<file path="src/rtl/fadd_result_collector.sv">
// Result collector for a fixed-latency, non-stallable FP adder: tracks tags through the
// adder latency, captures results into a FWFT FIFO and throttles issue with credits.
module fadd_result_collector #(
  parameter int LATENCY = 4,
  parameter int DEPTH   = 8,
  parameter int TAG_W   = 4
) (
  input  logic                     clk,
  input  logic                     rst,
  input  logic                     s_valid,
  output logic                     s_ready,
  input  logic [TAG_W-1:0]         s_tag,
  output logic                     fadd_fire,
  input  logic [31:0]              fadd_result,
  output logic                     m_valid,
  input  logic                     m_ready,
  output logic [31:0]              m_result,
  output logic [TAG_W-1:0]         m_tag,
  output logic [3:0]               m_flags,
  output logic [$clog2(DEPTH):0]   outstanding,
  output logic                     err_overflow
);
  localparam int          AW      = $clog2(DEPTH);
  localparam int          EW      = 32 + TAG_W + 4;
  localparam logic [AW:0] ONE     = (AW+1)'(1);
  localparam logic [AW:0] CREDITS = (AW+1)'(DEPTH);

  // {nan, inf, zero, sign}; denormals fall through with only the sign bit.
  function automatic logic [3:0] fp_class(input logic [31:0] r);
    logic exp_max, exp_zero, mant_zero;
    exp_max   = &r[30:23];
    exp_zero  = ~|r[30:23];
    mant_zero = ~|r[22:0];
    return {exp_max & ~mant_zero, exp_max & mant_zero, exp_zero & mant_zero, r[31]};
  endfunction

  logic [LATENCY-1:0]       vld_q, vld_nxt;
  logic [LATENCY*TAG_W-1:0] tag_q, tag_nxt;
  logic [EW-1:0]            mem_q [DEPTH];
  logic [AW:0]              wr_ptr_q, wr_ptr_d, rd_ptr_q, rd_ptr_d, out_q, out_d;
  logic                     ovf_q, ovf_d;
  logic [EW-1:0]            last_q, last_d, head, disp;
  logic                     empty, full, cap, pop, wr_en;
  logic [TAG_W-1:0]         cap_tag;

  assign s_ready   = out_q < CREDITS;
  assign fadd_fire = s_valid & s_ready;

  if (LATENCY == 1) begin : g_lat1
    assign vld_nxt = fadd_fire;
    assign tag_nxt = s_tag;
  end else begin : g_latn
    assign vld_nxt = {vld_q[LATENCY-2:0], fadd_fire};
    assign tag_nxt = {tag_q[(LATENCY-1)*TAG_W-1:0], s_tag};
  end

  assign cap     = vld_q[LATENCY-1];
  assign cap_tag = tag_q[LATENCY*TAG_W-1 -: TAG_W];

  assign empty = (wr_ptr_q == rd_ptr_q);
  assign full  = (wr_ptr_q[AW] != rd_ptr_q[AW]) && (wr_ptr_q[AW-1:0] == rd_ptr_q[AW-1:0]);
  assign head  = mem_q[rd_ptr_q[AW-1:0]];
  assign pop   = m_valid & m_ready;
  // A full FIFO may still take a capture when its head leaves on the same edge.
  assign wr_en = cap & (~full | pop);

  // When empty the outputs keep showing the most recently popped entry.
  assign disp         = empty ? last_q : head;
  assign m_valid      = ~empty;
  assign m_result     = disp[EW-1 -: 32];
  assign m_tag        = disp[TAG_W+3:4];
  assign m_flags      = disp[3:0];
  assign outstanding  = out_q;
  assign err_overflow = ovf_q;

  always_comb begin
    wr_ptr_d = wr_ptr_q;
    rd_ptr_d = rd_ptr_q;
    out_d    = out_q;
    last_d   = last_q;
    ovf_d    = ovf_q;
    if (wr_en) wr_ptr_d = wr_ptr_q + ONE;
    if (pop) begin
      rd_ptr_d = rd_ptr_q + ONE;
      last_d   = head;
    end
    if (cap & full & ~pop) ovf_d = 1'b1;
    case ({fadd_fire, pop})
      2'b10:   out_d = out_q + ONE;
      2'b01:   if (out_q != '0) out_d = out_q - ONE;
      default: out_d = out_q;
    endcase
  end

  always_ff @(posedge clk or negedge rst) begin
    if (!rst) begin
      vld_q    <= '0;
      tag_q    <= '0;
      wr_ptr_q <= '0;
      rd_ptr_q <= '0;
      out_q    <= '0;
      ovf_q    <= 1'b0;
      last_q   <= '0;
    end else begin
      vld_q    <= vld_nxt;
      tag_q    <= tag_nxt;
      wr_ptr_q <= wr_ptr_d;
      rd_ptr_q <= rd_ptr_d;
      out_q    <= out_d;
      ovf_q    <= ovf_d;
      last_q   <= last_d;
    end
  end

  always_ff @(posedge clk) begin
    if (wr_en) mem_q[wr_ptr_q[AW-1:0]] <= {fadd_result, cap_tag, fp_class(fadd_result)};
  end

endmodule

</file>
<file path="config.mk">
export PLATFORM = ihp-sg13g2
export DESIGN_NAME = fadd_result_collector
export DESIGN_NICKNAME = d
export VERILOG_FILES = /design/src/rtl/fadd_result_collector.sv
export SDC_FILE = /design/constraint.sdc
export NUM_CORES = 1
export LEC_CHECK = 0
export BUFFER_PORTS_ARGS = -buffer_cell sg13g2_buf_2
export CAP_MARGIN = 20
export CORE_ASPECT_RATIO = 0.75
export CORE_MARGIN = 18
export CORE_UTILIZATION = 60
export DETAILED_ROUTE_END_ITERATION = 16
export PLACE_DENSITY = 0.82
export SLEW_MARGIN = 20
export SYNTH_ARGS = -nofsm -noshare
export SYNTH_HDL_FRONTEND = slang
export SYNTH_SLANG_ARGS = --single-unit
</file>
<file path="constraint.sdc">
create_clock -name clk -period 1.6 [get_ports clk]
set_clock_uncertainty 0.15 [all_clocks]
set_input_delay 0.08 -clock clk [delete_from_list [all_inputs] [get_ports clk]]
set_output_delay 0.08 -clock clk [all_outputs]
set_load 0.05 [all_outputs]
</file>
==> results of run 1 <==
==> flip-flops by register name, indices dropped and copies added (netlist names) <==
name,cells
err_overflow,1
last_q,39
mem_q,312
outstanding,4
rd_ptr_q,4
tag_q,16
vld_q,4
wr_ptr_q,4
==> area by class of cell <==
type                    instances  area [um^2]  share of cell area [%]
flip-flops and latches        384        18820                   46.20
multi-input cells             617        11880                   29.16
repair buffers                351         5287                   12.98
clock buffers                  57         2390                   5.867
tie cells                     312         2264                   5.560
inverters                      15        94.35                  0.2317
==> worst paths after layout <==
kind	startpoint	to	slack [ps]	cells past startpoint
worst max-delay path	rd_ptr_q[1]$_DFFE_PN0P_	m_result[23]	-130	7
worst min-delay path	fadd_result[21]	mem_q[1][29]$_DFFE_PP_	20	3
worst max register to register	rd_ptr_q[1]$_DFFE_PN0P_	mem_q[3][25]$_DFFE_PP_	-30	10
worst min register to register	tag_q[7]$_DFF_PN0_	tag_q[11]$_DFF_PN0_	40	0
max in group asynchronous	rst	last_q[36]$_DFFE_PN0P_	580	4
min in group asynchronous	rst	last_q[15]$_DFFE_PN0P_	290	2
==> cell usage in the layout, fill, tap and decap left out, drive strengths merged <==
cell,synthesis,layout
nand2b,13,13
xor2,1,1
o21ai,17,17
a21o,1,1
mux4,78,78
and3,3,3
nor4,9,9
mux2,421,421
or3,3,3
a221oi,1,1
dfrbpq,384,384
xnor2,9,9
a21oi,13,13
or4,1,1
nor2,10,10
or2,8,8
nand3b,1,1
and2,2,2
inv,15,15
nor3,6,6
nand3,4,4
dlygate4sd3,0,33
nand2,8,8
buf,116,375
tiehi,1,312
nand4,7,7
and4,1,1
==> logic make-up (layout without fill, tap and decap cells) <==
logic type                count (synthesis)  count (layout)  synth area share (%)
muxes                                   499             499                 32.73
xor gates and xnor gates                 10              10                0.4477
DFF                                     384             384                 58.02
and+or+nand+nor                          76              76                 2.283
AOI/OAI and AO/OA                        32              32                 1.058
other                                     1             312               0.02239
buffers and inverters                   131             423                 5.440
==> critical path, cell delays in order (launching register included) <==
cell and delay (ps):
dfrbpq_2 200, buf_8 100, buf_16 100, buf_8 90, mux4_1 250, mux2_2 180
mux2_1 150, buf_8 100
==> power by group <==
group          switching (mW)  internal, mW  total [mW]
Clock                    2.67          4.75        7.42
Combinational            7.68          10.9        18.6
Sequential               1.65          19.0        20.6
==> metal layers <==
metal	up-vias	track usage, %	part of all wire (%)
Metal1	5428	-	-
Metal2	4931	24.58	53
Metal3	203	17.05	45
Metal4	0	0.1036	2.4
Metal5	-	0	0
==> what timing repair did <==
| action | in CTS | in global routing |
|---|---|---|
| resized for setup | 126 | 84 |
| pin swaps | 3 | 8 |
| hold buffers | 33 | 0 |
| setup buffers | 16 | 33 |
| hold endpoints to repair | 176 | 0 |
| endpoints found under the setup margin | 244 | 345 |
==> summary.md, run 1 <==
| Metric | Value |
|---|---|
| Status | `complete, but fails checks` |
| Violated checks | `negative setup slack` |
| Placed insts | `1601` |
| Crit start category | `flip-flop` |
| Metal3 WL | `26.33 mm` |
| Global-route wire length before repair | `86.09 mm` |
| IO Port Bufs | `87` |
| DRT antenna net count | `0` |
| Avg Inst Size Synth | `28.62 um^2` |
| Main synth FF type | `dfrbpq_1` |
| Final max-slew violation count | `0` |
| Clock sinks | `384` |
| Height of the die | `237.3 um` |
| Fin area | `0.04073 mm^2` |
| Final TNS setup | `-3029 ps` |
| Sequential area share after synthesis | `58.02%` |
| Final period utilization | `108.1%` |
| Post-synth top area share | `58.02%` |
| Cell with the most instances after synthesis | `mux2_1` |
| Final Worst Setup Slack | `-129.1 ps` |
| DPL Wire Length | `40.89 mm` |
| RSZ-0062 raised after global routing | `yes` |
| Vias in the first global route | `11530` |
| Synth top area cells | `dfrbpq_1 58%, mux2_1 24%, mux4_1 9.2%, buf_8 3.1%, buf_1 0.90%` |
| Final number of hold-violating endpoints | `0` |
| CTS tree | `built` |
| Die X | `304.4 um` |
| Final GP Congestion | `0.4958` |
| Max VDD drop | `14.76 mV` |
| H-tree Lvls | `3` |
| Worst Path Required | `1370 ps` |
| Core area | `0.05366 mm^2` |
| Post-DP Area | `0.03589 mm^2` |
| Fin Hold WS | `16.37 ps` |
| Synth top cells by count | `421 x mux2_1, 384 x dfrbpq_1, 78 x mux4_1` |
| Total CTS buffers | `57` |
| Buffer levels on the longest clock path | `3` |
| Starting density of the core | `60.42%` |
| FILL cells | `1847` |
| Die area | `0.07224 mm^2` |
| Max-fanout violation count | `0` |
| Pre-CTS WS | `-119.9 ps` |
| Max Fclk | `0.5783 GHz` |
| Post-Layout Cell Count | `1736` |
| Nets@finish | `1778` |
| Row count | `53` |
| Synth-to-Final Area Change | `25.62%` |
| Max-cap violations | `0` |
| HP Class | `in2reg` |
| Final wirelength | `58.72 mm` |
| Gr ovfl total | `0` |
| 1st-iter DRT viols | `541` |
| Ys Warns | `1` |
| Antenna violations before repair | `0` |
| Clk pin slew, worst setup/hold paths | `30 ps` |
| Clock latency on the worst-skew pair | `330 ps` |
| Final Critical Period | `1729 ps` |
| Post-synth top area cell | `dfrbpq_1` |
| Largest net degree at the start of global routing | `9` |
| Register bit total from synthesis | `384` |
| Number of antenna diodes | `0` |
| Max-slew headroom | `88.48%` |
| Finished Core Util | `75.90%` |
| Crit Path Category | `reg2out` |
| Critical path arrival | `1500 ps` |
| Final setup viols | `58` |
| Metal4 wire len | `1.393 mm` |
| Worst-Margin Slew | `289.0 ps` |
| Drt pass-1 iters | `4` |
| Gr usage total | `10.21%` |
| Share of cells above drive strength 1 | `17.05%` |
| Post-synth cell types | `34` |
| Via density | `6.084` |
| Via count | `10560` |
| Boundary Pins | `88` |
| Crit-path max FO | `8` |
| Pwr Total | `46.65 mW` |
| Cell count after synthesis | `1133` |
| Static Leak | `1217 nW` |
| Root Buffer | `buf_8` |
| Crit end category | `primary output` |
| Post-route Metal2 wirelength | `31.00 mm` |
| DR DRC count | `0` |
| Drt wl/cell | `33.83 um` |
| Tap Count | `0` |
| Power per cell area | `1145 mW/mm^2` |
| Post-synthesis cell area | `0.03242 mm^2` |
No activity file was read; power rests on OpenSTA's default activity.
==> run 2, diff against run 1 <==
--- a/config.mk
+++ b/config.mk
@@ -5,6 +5,7 @@
 export SDC_FILE = /design/constraint.sdc
 export NUM_CORES = 1
 export LEC_CHECK = 0
+export ABC_AREA = 1
 export BUFFER_PORTS_ARGS = -buffer_cell sg13g2_buf_2
 export CAP_MARGIN = 20
 export CORE_ASPECT_RATIO = 0.75
@@ -12,7 +13,7 @@
 export CORE_UTILIZATION = 60
 export DETAILED_ROUTE_END_ITERATION = 16
 export PLACE_DENSITY = 0.82
-export SLEW_MARGIN = 20
+export SLEW_MARGIN = 5
 export SYNTH_ARGS = -nofsm -noshare
 export SYNTH_HDL_FRONTEND = slang
 export SYNTH_SLANG_ARGS = --single-unit
==> run 2 against run 1 <==
Against the previous run:
- wire length rose by 52%
- largest cell class unchanged
- the run still ends with negative setup slack unresolved
- non-clock buffer count rose by 146
- fmax fell by 11%
- sequential cell count did not move
- worst hold slack improved by 14 ps
- clock power rose by 3.1%
- first-iteration DRC count rose to 3.5 times the previous value
- sequential power barely moved
- final area rose by 6.3%
- core utilization rose by 7.4 points
- global-route usage rose by 2.5 points
==> summary.md, run 2 <==
| Metric | Value |
|---|---|
| Status | `complete, but fails checks` |
| Violated checks | `negative setup slack` |
| Internal power | `31.65 mW (-8.7%)` |
| Sw power | `15.93 mW (+33%)` |
| Sw Ratio | `33.48% (+7.8 points)` |
| IO Port Bufs | `87 (unchanged)` |
| 1st-iter DRT viols | `1910 (+250%)` |
| CTS tree | `built` |
| Final Worst Setup Slack | `-346.7 ps (-217.6 ps)` |
| Register bit total from synthesis | `384 (unchanged)` |
| Via density | `6.960 (+14%)` |
| Static Leak | `1025 nW (-16%)` |
| Hold Crit Start | `fadd_result[22]` |
| Seq pwr share | `43.4% (-0.8 points)` |
| Crit-path max FO | `6 (-2)` |
| Main synth FF type | `dfrbpq_1` |
| Root Buffer | `buf_8` |
| FILL cells | `1471 (-20%)` |
| Fin area | `0.04329 mm^2 (+6.3%)` |
| Worst Path Required | `1370 ps (about the same)` |
| Nets@finish | `2587 (+46%)` |
| RSZ-0062 raised after global routing | `yes` |
| Synth-to-Final Area Change | `37.10%` |
| Crit start category | `flip-flop` |
| Worst Hold End | `mem_q[7][30]$_DFFE_PP_` |
| Post-route Metal2 wirelength | `43.90 mm (+42%)` |
| DPL Wire Length | `48.66 mm (+19%)` |
| Critical path arrival | `1720 ps (+220 ps)` |
| Ys Warns | `1 (unchanged)` |
| Post-synthesis cell area | `0.03158 mm^2 (-2.6%)` |
| Post-synth top area share | `59.58% (+1.6 points)` |
| Gr ovfl total | `0 (unchanged)` |
| Power per cell area | `1099 mW/mm^2 (-4.0%)` |
| Number of antenna diodes | `0 (unchanged)` |
| Synth top area cells | `dfrbpq_1 60%, o21ai_1 9.3%, nand2_1 7.5%, a221oi_1 3.5%, nand2b_1 3.3%` |
| Gr usage total | `12.70% (+2.5 points)` |
| Max-slew headroom | `83.44% (-5.0 points)` |
| Clock sinks | `384 (unchanged)` |
| Cell with the most instances after synthesis | `dfrbpq_1` |
| Final setup viols | `229 (+290%)` |
| Crit end category | `primary output` |
| Metal3 WL | `34.64 mm (+32%)` |
| Pwr Total | `47.59 mW (+2.0%)` |
| Reg2reg end | `last_q[34]$_DFFE_PN0P_` |
| Drt pass-1 iters | `5 (+1)` |
| Avg Inst Size Synth | `17.34 um^2 (-39%)` |
| Total CTS buffers | `57 (unchanged)` |
| Core area | `0.05199 mm^2 (-3.1%)` |
| Height of the die | `234.7 um (-1.1%)` |
| HP Class | `in2reg` |
| Commonest non-fill, non-tap cell in the layout | `dfrbpq_1` |
| Comb power frac | `40.6% (+0.7 points)` |
| Most frequent cells in the layout | `377 x dfrbpq_1, 325 x o21ai_1, 312 x tiehi` |
| Cell count after synthesis | `1821 (+61%)` |
| Max Fclk | `0.5137 GHz (-11%)` |
| Final max-slew violation count | `0 (unchanged)` |
| Sequential area share after synthesis | `59.58% (+1.6 points)` |
| Max-cap violations | `0 (unchanged)` |
| Drt wl/cell | `35.16 um (+3.9%)` |
| Starting density of the core | `60.74% (+0.32 points)` |
| H-tree Lvls | `3 (unchanged)` |
| DRT antenna net count | `0 (unchanged)` |
| Via count | `17710 (+68%)` |
| Worst r2r path cells | `16 (+6)` |
| Tap Count | `0 (unchanged)` |
| Max reg flops | `312 (unchanged)` |
| Clock latency on the worst-skew pair | `330 ps (about the same)` |
| Share of cells above drive strength 1 | `21.45% (+4.4 points)` |
| Post-synth top area cell | `dfrbpq_1` |
| Final period utilization | `121.7% (+14 points)` |
| Max VDD drop | `38.62 mV (+160%)` |
| Synth top cells by count | `384 x dfrbpq_1, 325 x nand2_1, 325 x o21ai_1` |
| Largest net degree at the start of global routing | `9 (unchanged)` |
| Boundary Pins | `88 (unchanged)` |
| Metal4 wire len | `10.71 mm (+670%)` |
| Final Critical Period | `1947 ps (+217.6 ps)` |
| Worst-Margin Slew | `415.3 ps (+126.3 ps)` |
| Final GP Congestion | `0.4691 (-5.4%)` |
| Final number of hold-violating endpoints | `0 (unchanged)` |
| Post-synth cell types | `30 (-12%)` |
| Buffer levels on the longest clock path | `3 (unchanged)` |
| Hold path cells | `4 (+1)` |
| Die X | `300.9 um (-1.2%)` |
| R2r setup slk | `-200 ps (-170 ps)` |
| Fin Hold WS | `30.24 ps (+13.87 ps)` |
| Crit Path Category | `reg2out` |
| Die area | `0.07061 mm^2 (-2.3%)` |
| Vias in the first global route | `15270 (+32%)` |
| Antenna violations before repair | `0 (unchanged)` |
| FF-to-FF Start | `rd_ptr_q[0]$_DFFE_PN0P_` |
| DR DRC count | `0 (unchanged)` |
| Post-DP Area | `0.03616 mm^2 (+0.77%)` |
| Power share of the clock group | `16.1% (+0.2 points)` |
| Row count | `52 (-1.9%)` |
| Final wirelength | `89.48 mm (+52%)` |
| Global-route wire length before repair | `107.3 mm (+25%)` |
| Max-fanout violation count | `0 (unchanged)` |
| Clk pin slew, worst setup/hold paths | `30 ps (about the same)` |
## run 2: cell types whose count changed after synthesis, moves of 71 or more
cell / previous run / this run
a221oi_1: 1 / 76
nand2_1: 7 / 325
mux4_1: 78 / 0
a21oi_1: 5 / 97
inv_1: 14 / 115
o21ai_1: 17 / 325
nand2b_1: 13 / 115
mux2_1: 421 / 18
nor2_1: 9 / 80
## run 2: worst max-delay path by stage
stage / start / to / slack, ps / depth (start not counted)
2_1_floorplan: rd_ptr_q[0]$_DFFE_PN0P_ / m_result[31] / -10 / 8
5_1_grt: rd_ptr_q[0]$_DFFE_PN0P_ / m_result[18] / -440 / 10
4_1_cts: rd_ptr_q[0]$_DFFE_PN0P_ / m_result[2] / -200 / 10
3_3_place_gp: rd_ptr_q[0]$_DFFE_PN0P_ / m_result[2] / -60 / 8
3_5_place_dp: rd_ptr_q[1]$_DFFE_PN0P_ / m_result[2] / -130 / 8
6_report: rd_ptr_q[0]$_DFFE_PN0P_ / m_result[17] / -350 / 10
## run 2: critical path, cell delays in order (launching register included)
cell      delay (ps)
dfrbpq_2         200
buf_8             90
nor2_2            50
buf_2            100
buf_16            90
buf_16            80
a221oi_1         270
a22oi_1          250
nand2_1           80
o21ai_1           70
buf_4            120
## run 2: cell type report
| type | count | area (um^2) | area share [%] |
|---|---|---|---|
| inverter | 116 | 656.8 | 1.517 |
| tie | 312 | 2264 | 5.231 |
| multi-input combinational | 1179 | 11350 | 26.22 |
| clock buffer | 57 | 2390 | 5.520 |
| timing repair buffer | 497 | 7806 | 18.03 |
| sequential | 384 | 18820 | 43.48 |
## run 2: per-stage QoR
step	TNS, ps	utilization, %	setup slack (ps)	instances
2_1_floorplan	-12.39	-	-12.39	2132
3_3_place_gp	-787.4	69.56	-63.24	2362
3_5_place_dp	-2326	69.56	-129.6	2362
4_1_cts	-6123	77.21	-203.7	2487
5_1_grt	-36790	83.27	-441.6	2545
6_report	-17510	83.27	-346.7	2545
## run 2: metal layers
metal   global-route usage [%]  vias to the layer above  share of wire (%)
Metal1                       -                     7657                  -
Metal2                   32.34                     8493                 49
Metal3                   19.31                     1514                 39
Metal4                  0.5166                       48                 12
Metal5                       0                        -               0.26
## run 2: logic make-up after synthesis
kind of cell,count (synthesis),share of synthesized area (%)
xor+xnor,13,0.5976
simple gates,609,15.27
mux,18,1.034
compound gates,539,17.04
buf+inv,257,6.453
flops,384,59.58
other cells,1,0.02299
## run 2: repair_timing
item / 4_1_cts / 5_1_grt
resized for setup: 151 / 358
pin swaps: 47 / 75
setup buffers: 38 / 60
hold buffers: 30 / 0
endpoints found under the setup margin: 96 / 360
endpoints found under the hold margin: 170 / 0
## run 2: power groups by stage
stage               sequential (mW)  clock [mW]  combinational [mW]
floorplan                      19.8           0                9.22
global placement               20.1           0                13.0
detailed placement             20.3           0                13.6
CTS                            20.2        7.41                15.5
global route                   20.8        7.89                20.4
finish                         20.6        7.65                19.3
==> run 3, diff against run 2 <==
--- a/config.mk
+++ b/config.mk
@@ -10,9 +10,9 @@
 export CAP_MARGIN = 20
 export CORE_ASPECT_RATIO = 0.75
 export CORE_MARGIN = 18
-export CORE_UTILIZATION = 60
+export CORE_UTILIZATION = 54
 export DETAILED_ROUTE_END_ITERATION = 16
-export PLACE_DENSITY = 0.82
+export PLACE_DENSITY = 0.78
 export SLEW_MARGIN = 5
 export SYNTH_ARGS = -nofsm -noshare
 export SYNTH_HDL_FRONTEND = slang
==> constraint.sdc (replaced) <==
create_clock -name clk -period 1.7 [get_ports clk]
set_clock_uncertainty 0.15 [all_clocks]
set_input_delay 0.085 -clock clk [delete_from_list [all_inputs] [get_ports clk]]
set_output_delay 0.085 -clock clk [all_outputs]
set_load 0.05 [all_outputs]
==> run 3 against run 2 <==
Against the previous run:
- the run still ends with negative setup slack unresolved
- final area shrank 4.8%
- global-route usage shrank 1.2 points
- first-iteration DRC count shrank 35%
- sequential power shrank 7%
- critical path type is now reg2reg
- critical endpoint is now last_q[32]$_DFFE_PN0P_
==> summary.md, run 3 (synthesized netlist as in run 2, its figures left out) <==
| Metric | Value |
|---|---|
| Gr usage total | `11.47% (-1.2 points)` |
| Final Critical Period | `1820 ps` |
| HP Class | `in2reg` |
| Buffer levels on the longest clock path | `3 (unchanged)` |
| Max-slew headroom | `83.70% (+0.26 points)` |
| 1st-iter DRT viols | `1240 (-35%)` |
| Final max-slew violation count | `0 (unchanged)` |
| Clock latency on the worst-skew pair | `270 ps (-60 ps)` |
| Most frequent cells in the layout | `381 x dfrbpq_1, 325 x o21ai_1, 314 x nand2_1` |
| CTS tree | `built` |
| Share of cells above drive strength 1 | `14.22% (-7.2 points)` |
| Via count | `15440 (-13%)` |
| Crit-path max FO | `8 (+2)` |
| Final TNS setup | `-2531 ps (+14980 ps)` |
| Drt pass-1 iters | `5 (unchanged)` |
| Multi-input gate area | `0.01081 mm^2 (-4.8%)` |
| Fin Hold WS | `25.14 ps (-5.106 ps)` |
| Pwr Total | `42.97 mW (-9.7%)` |
| Boundary Pins | `88 (unchanged)` |
| Power share of the clock group | `17.5% (+1.4 points)` |
| Comb power frac | `38.1% (-2.5 points)` |
| Violated checks | `negative setup slack` |
| Total CTS buffers | `57 (unchanged)` |
| Global-route wire length before repair | `106.7 mm (-0.54%)` |
| Seq pwr share | `44.4% (+1.0 points)` |
| Via density | `6.033 (-13%)` |
| FILL cells | `2424 (+65%)` |
| Root Buffer | `buf_16` |
| Antenna violations before repair | `0 (unchanged)` |
| Clock sinks | `384 (unchanged)` |
| Synth-to-Final Area Change | `30.51%` |
| Final number of hold-violating endpoints | `0 (unchanged)` |
| Max reg flops | `312 (unchanged)` |
| Max Fclk | `0.5494 GHz` |
| Final Worst Setup Slack | `-120.3 ps (+226.4 ps)` |
| Worst Path Required | `1690 ps (+320 ps)` |
| Die area | `0.07736 mm^2 (+9.6%)` |
| Gr ovfl total | `0 (unchanged)` |
| Drt wl/cell | `27.28 um (-22%)` |
| Crit start category | `flip-flop` |
| Post-DP Area | `0.03603 mm^2 (-0.35%)` |
| Static Leak | `1401 nW (+37%)` |
| Crit end category | `flip-flop` |
| Max VDD drop | `18.13 mV (-53%)` |
| RSZ-0062 raised after global routing | `yes` |
| Sequential cell area | `0.01882 mm^2 (about the same)` |
| Max-cap violations | `0 (unchanged)` |
| Final wirelength | `69.82 mm (-22%)` |
| Die X | `315.2 um (+4.8%)` |
| Height of the die | `245.4 um (+4.6%)` |
| Sw Ratio | `31.14% (-2.3 points)` |
| H-tree Lvls | `3 (unchanged)` |
| Final setup viols | `45 (-80%)` |
| Status | `complete, but fails checks` |
| DRT antenna net count | `0 (unchanged)` |
| Clk pin slew, worst setup/hold paths | `20 ps (about the same)` |
| Fin area | `0.04121 mm^2 (-4.8%)` |
| DR DRC count | `0 (unchanged)` |
| Row count | `55 (+5.8%)` |
| Largest net degree at the start of global routing | `9 (unchanged)` |
| Vias in the first global route | `15290 (+0.12%)` |
| Critical path arrival | `1810 ps (+90 ps)` |
| Worst-Margin Slew | `408.7 ps (-6.510 ps)` |
| Final period utilization | `107.1%` |
| Number of antenna diodes | `0 (unchanged)` |
| IO Port Bufs | `87 (unchanged)` |
| Starting density of the core | `54.46% (-6.3 points)` |
| Nets@finish | `2601 (+0.54%)` |
| Sw power | `13.38 mW (-16%)` |
| Crit Path Category | `reg2reg` |
| Final GP Congestion | `0.4754 (+1.3%)` |
| Max-fanout violation count | `0 (unchanged)` |
| Core area | `0.05798 mm^2 (+12%)` |
| Power per cell area | `1043 mW/mm^2 (-5.1%)` |
| Tap Count | `0 (unchanged)` |
| Commonest non-fill, non-tap cell in the layout | `dfrbpq_1` |
| DPL Wire Length | `48.43 mm (-0.47%)` |
| Internal power | `29.59 mW (-6.5%)` |
## run 3: cell types whose count changed in the layout (fill, tap and decap cells not counted), moves of 10 or more
| cell | previous run | this run |
|---|---|---|
| buf_16 | 91 | 67 |
| nand2_1 | 298 | 314 |
| a21oi_2 | 55 | 4 |
| nor2_1 | 22 | 79 |
| buf_8 | 100 | 63 |
| buf_1 | 143 | 218 |
| buf_2 | 106 | 122 |
| a21oi_1 | 43 | 94 |
| nor2_2 | 61 | 4 |
| nand2_2 | 29 | 13 |
| dlygate4sd3_1 | 30 | 20 |
## run 3: path summary, 6_finish.rpt
check	start	end	slack [ps]	depth (start not counted)
worst min-delay path	m_ready	last_q[0]$_DFFE_PN0P_	30	5
max in group asynchronous	rst	last_q[22]$_DFFE_PN0P_	540	4
min in group asynchronous	rst	last_q[3]$_DFFE_PN0P_	300	2
worst min register to register	tag_q[0]$_DFF_PN0_	tag_q[4]$_DFF_PN0_	40	0
worst max register to register	rd_ptr_q[0]$_DFFE_PN0P_	last_q[32]$_DFFE_PN0P_	-120	15
worst max-delay path	rd_ptr_q[0]$_DFFE_PN0P_	last_q[32]$_DFFE_PN0P_	-120	15
## run 3: power groups by stage
stage               Sequential [mW]  Clock [mW]  Combinational [mW]
finish                         19.1        7.51                16.4
global route                   19.3        7.83                17.7
CTS                            19.0        7.49                15.4
detailed placement             19.1           0                12.7
global placement               18.9           0                12.2
floorplan                      18.7           0                8.63
## run 3: critical path, cell delays in order (launching register included)
cell and delay (ps):
dfrbpq_2 190, buf_8 90, nand2_1 50, inv_2 70
buf_8 110, buf_16 80, a221oi_1 220, a22oi_1 200
buf_1 100, buf_1 60, buf_1 60, buf_1 70
buf_1 60, buf_1 60, nand2_1 40, o21ai_1 70
## run 3: area by class of cell
cell class              count  share of cell area (%)
inverters                 116                   1.572
flip-flops and latches    384                   45.66
repair buffers            511                   14.77
tie cells                 312                   5.495
multi-input cells        1179                   26.22
clock buffers              57                   6.274
## run 3: routing by layer
layer	wire length (um)	vias to the layer above	GRT usage [%]
Metal1	-	7661	-
Metal2	36210	7196	28.30
Metal3	30250	573	18.28
Metal4	3325	8	0.2616
Metal5	29	-	0
## run 3: per-stage QoR
stage	util [%]	instances	setup WS [ps]
floorplan	-	2132	20.08
global placement	62.15	2363	1.332
detailed placement	62.15	2363	-62.71
CTS	70.36	2552	-75.95
global route	71.07	2559	-241.1
finish	71.07	2559	-120.3
## run 3: what timing repair did
action	4_1_cts	5_1_grt
setup buffers	113	30
hold endpoints to repair	101	0
pin swaps	67	61
hold buffers	20	0
gates resized for setup	167	59
endpoints found under the setup margin	50	147
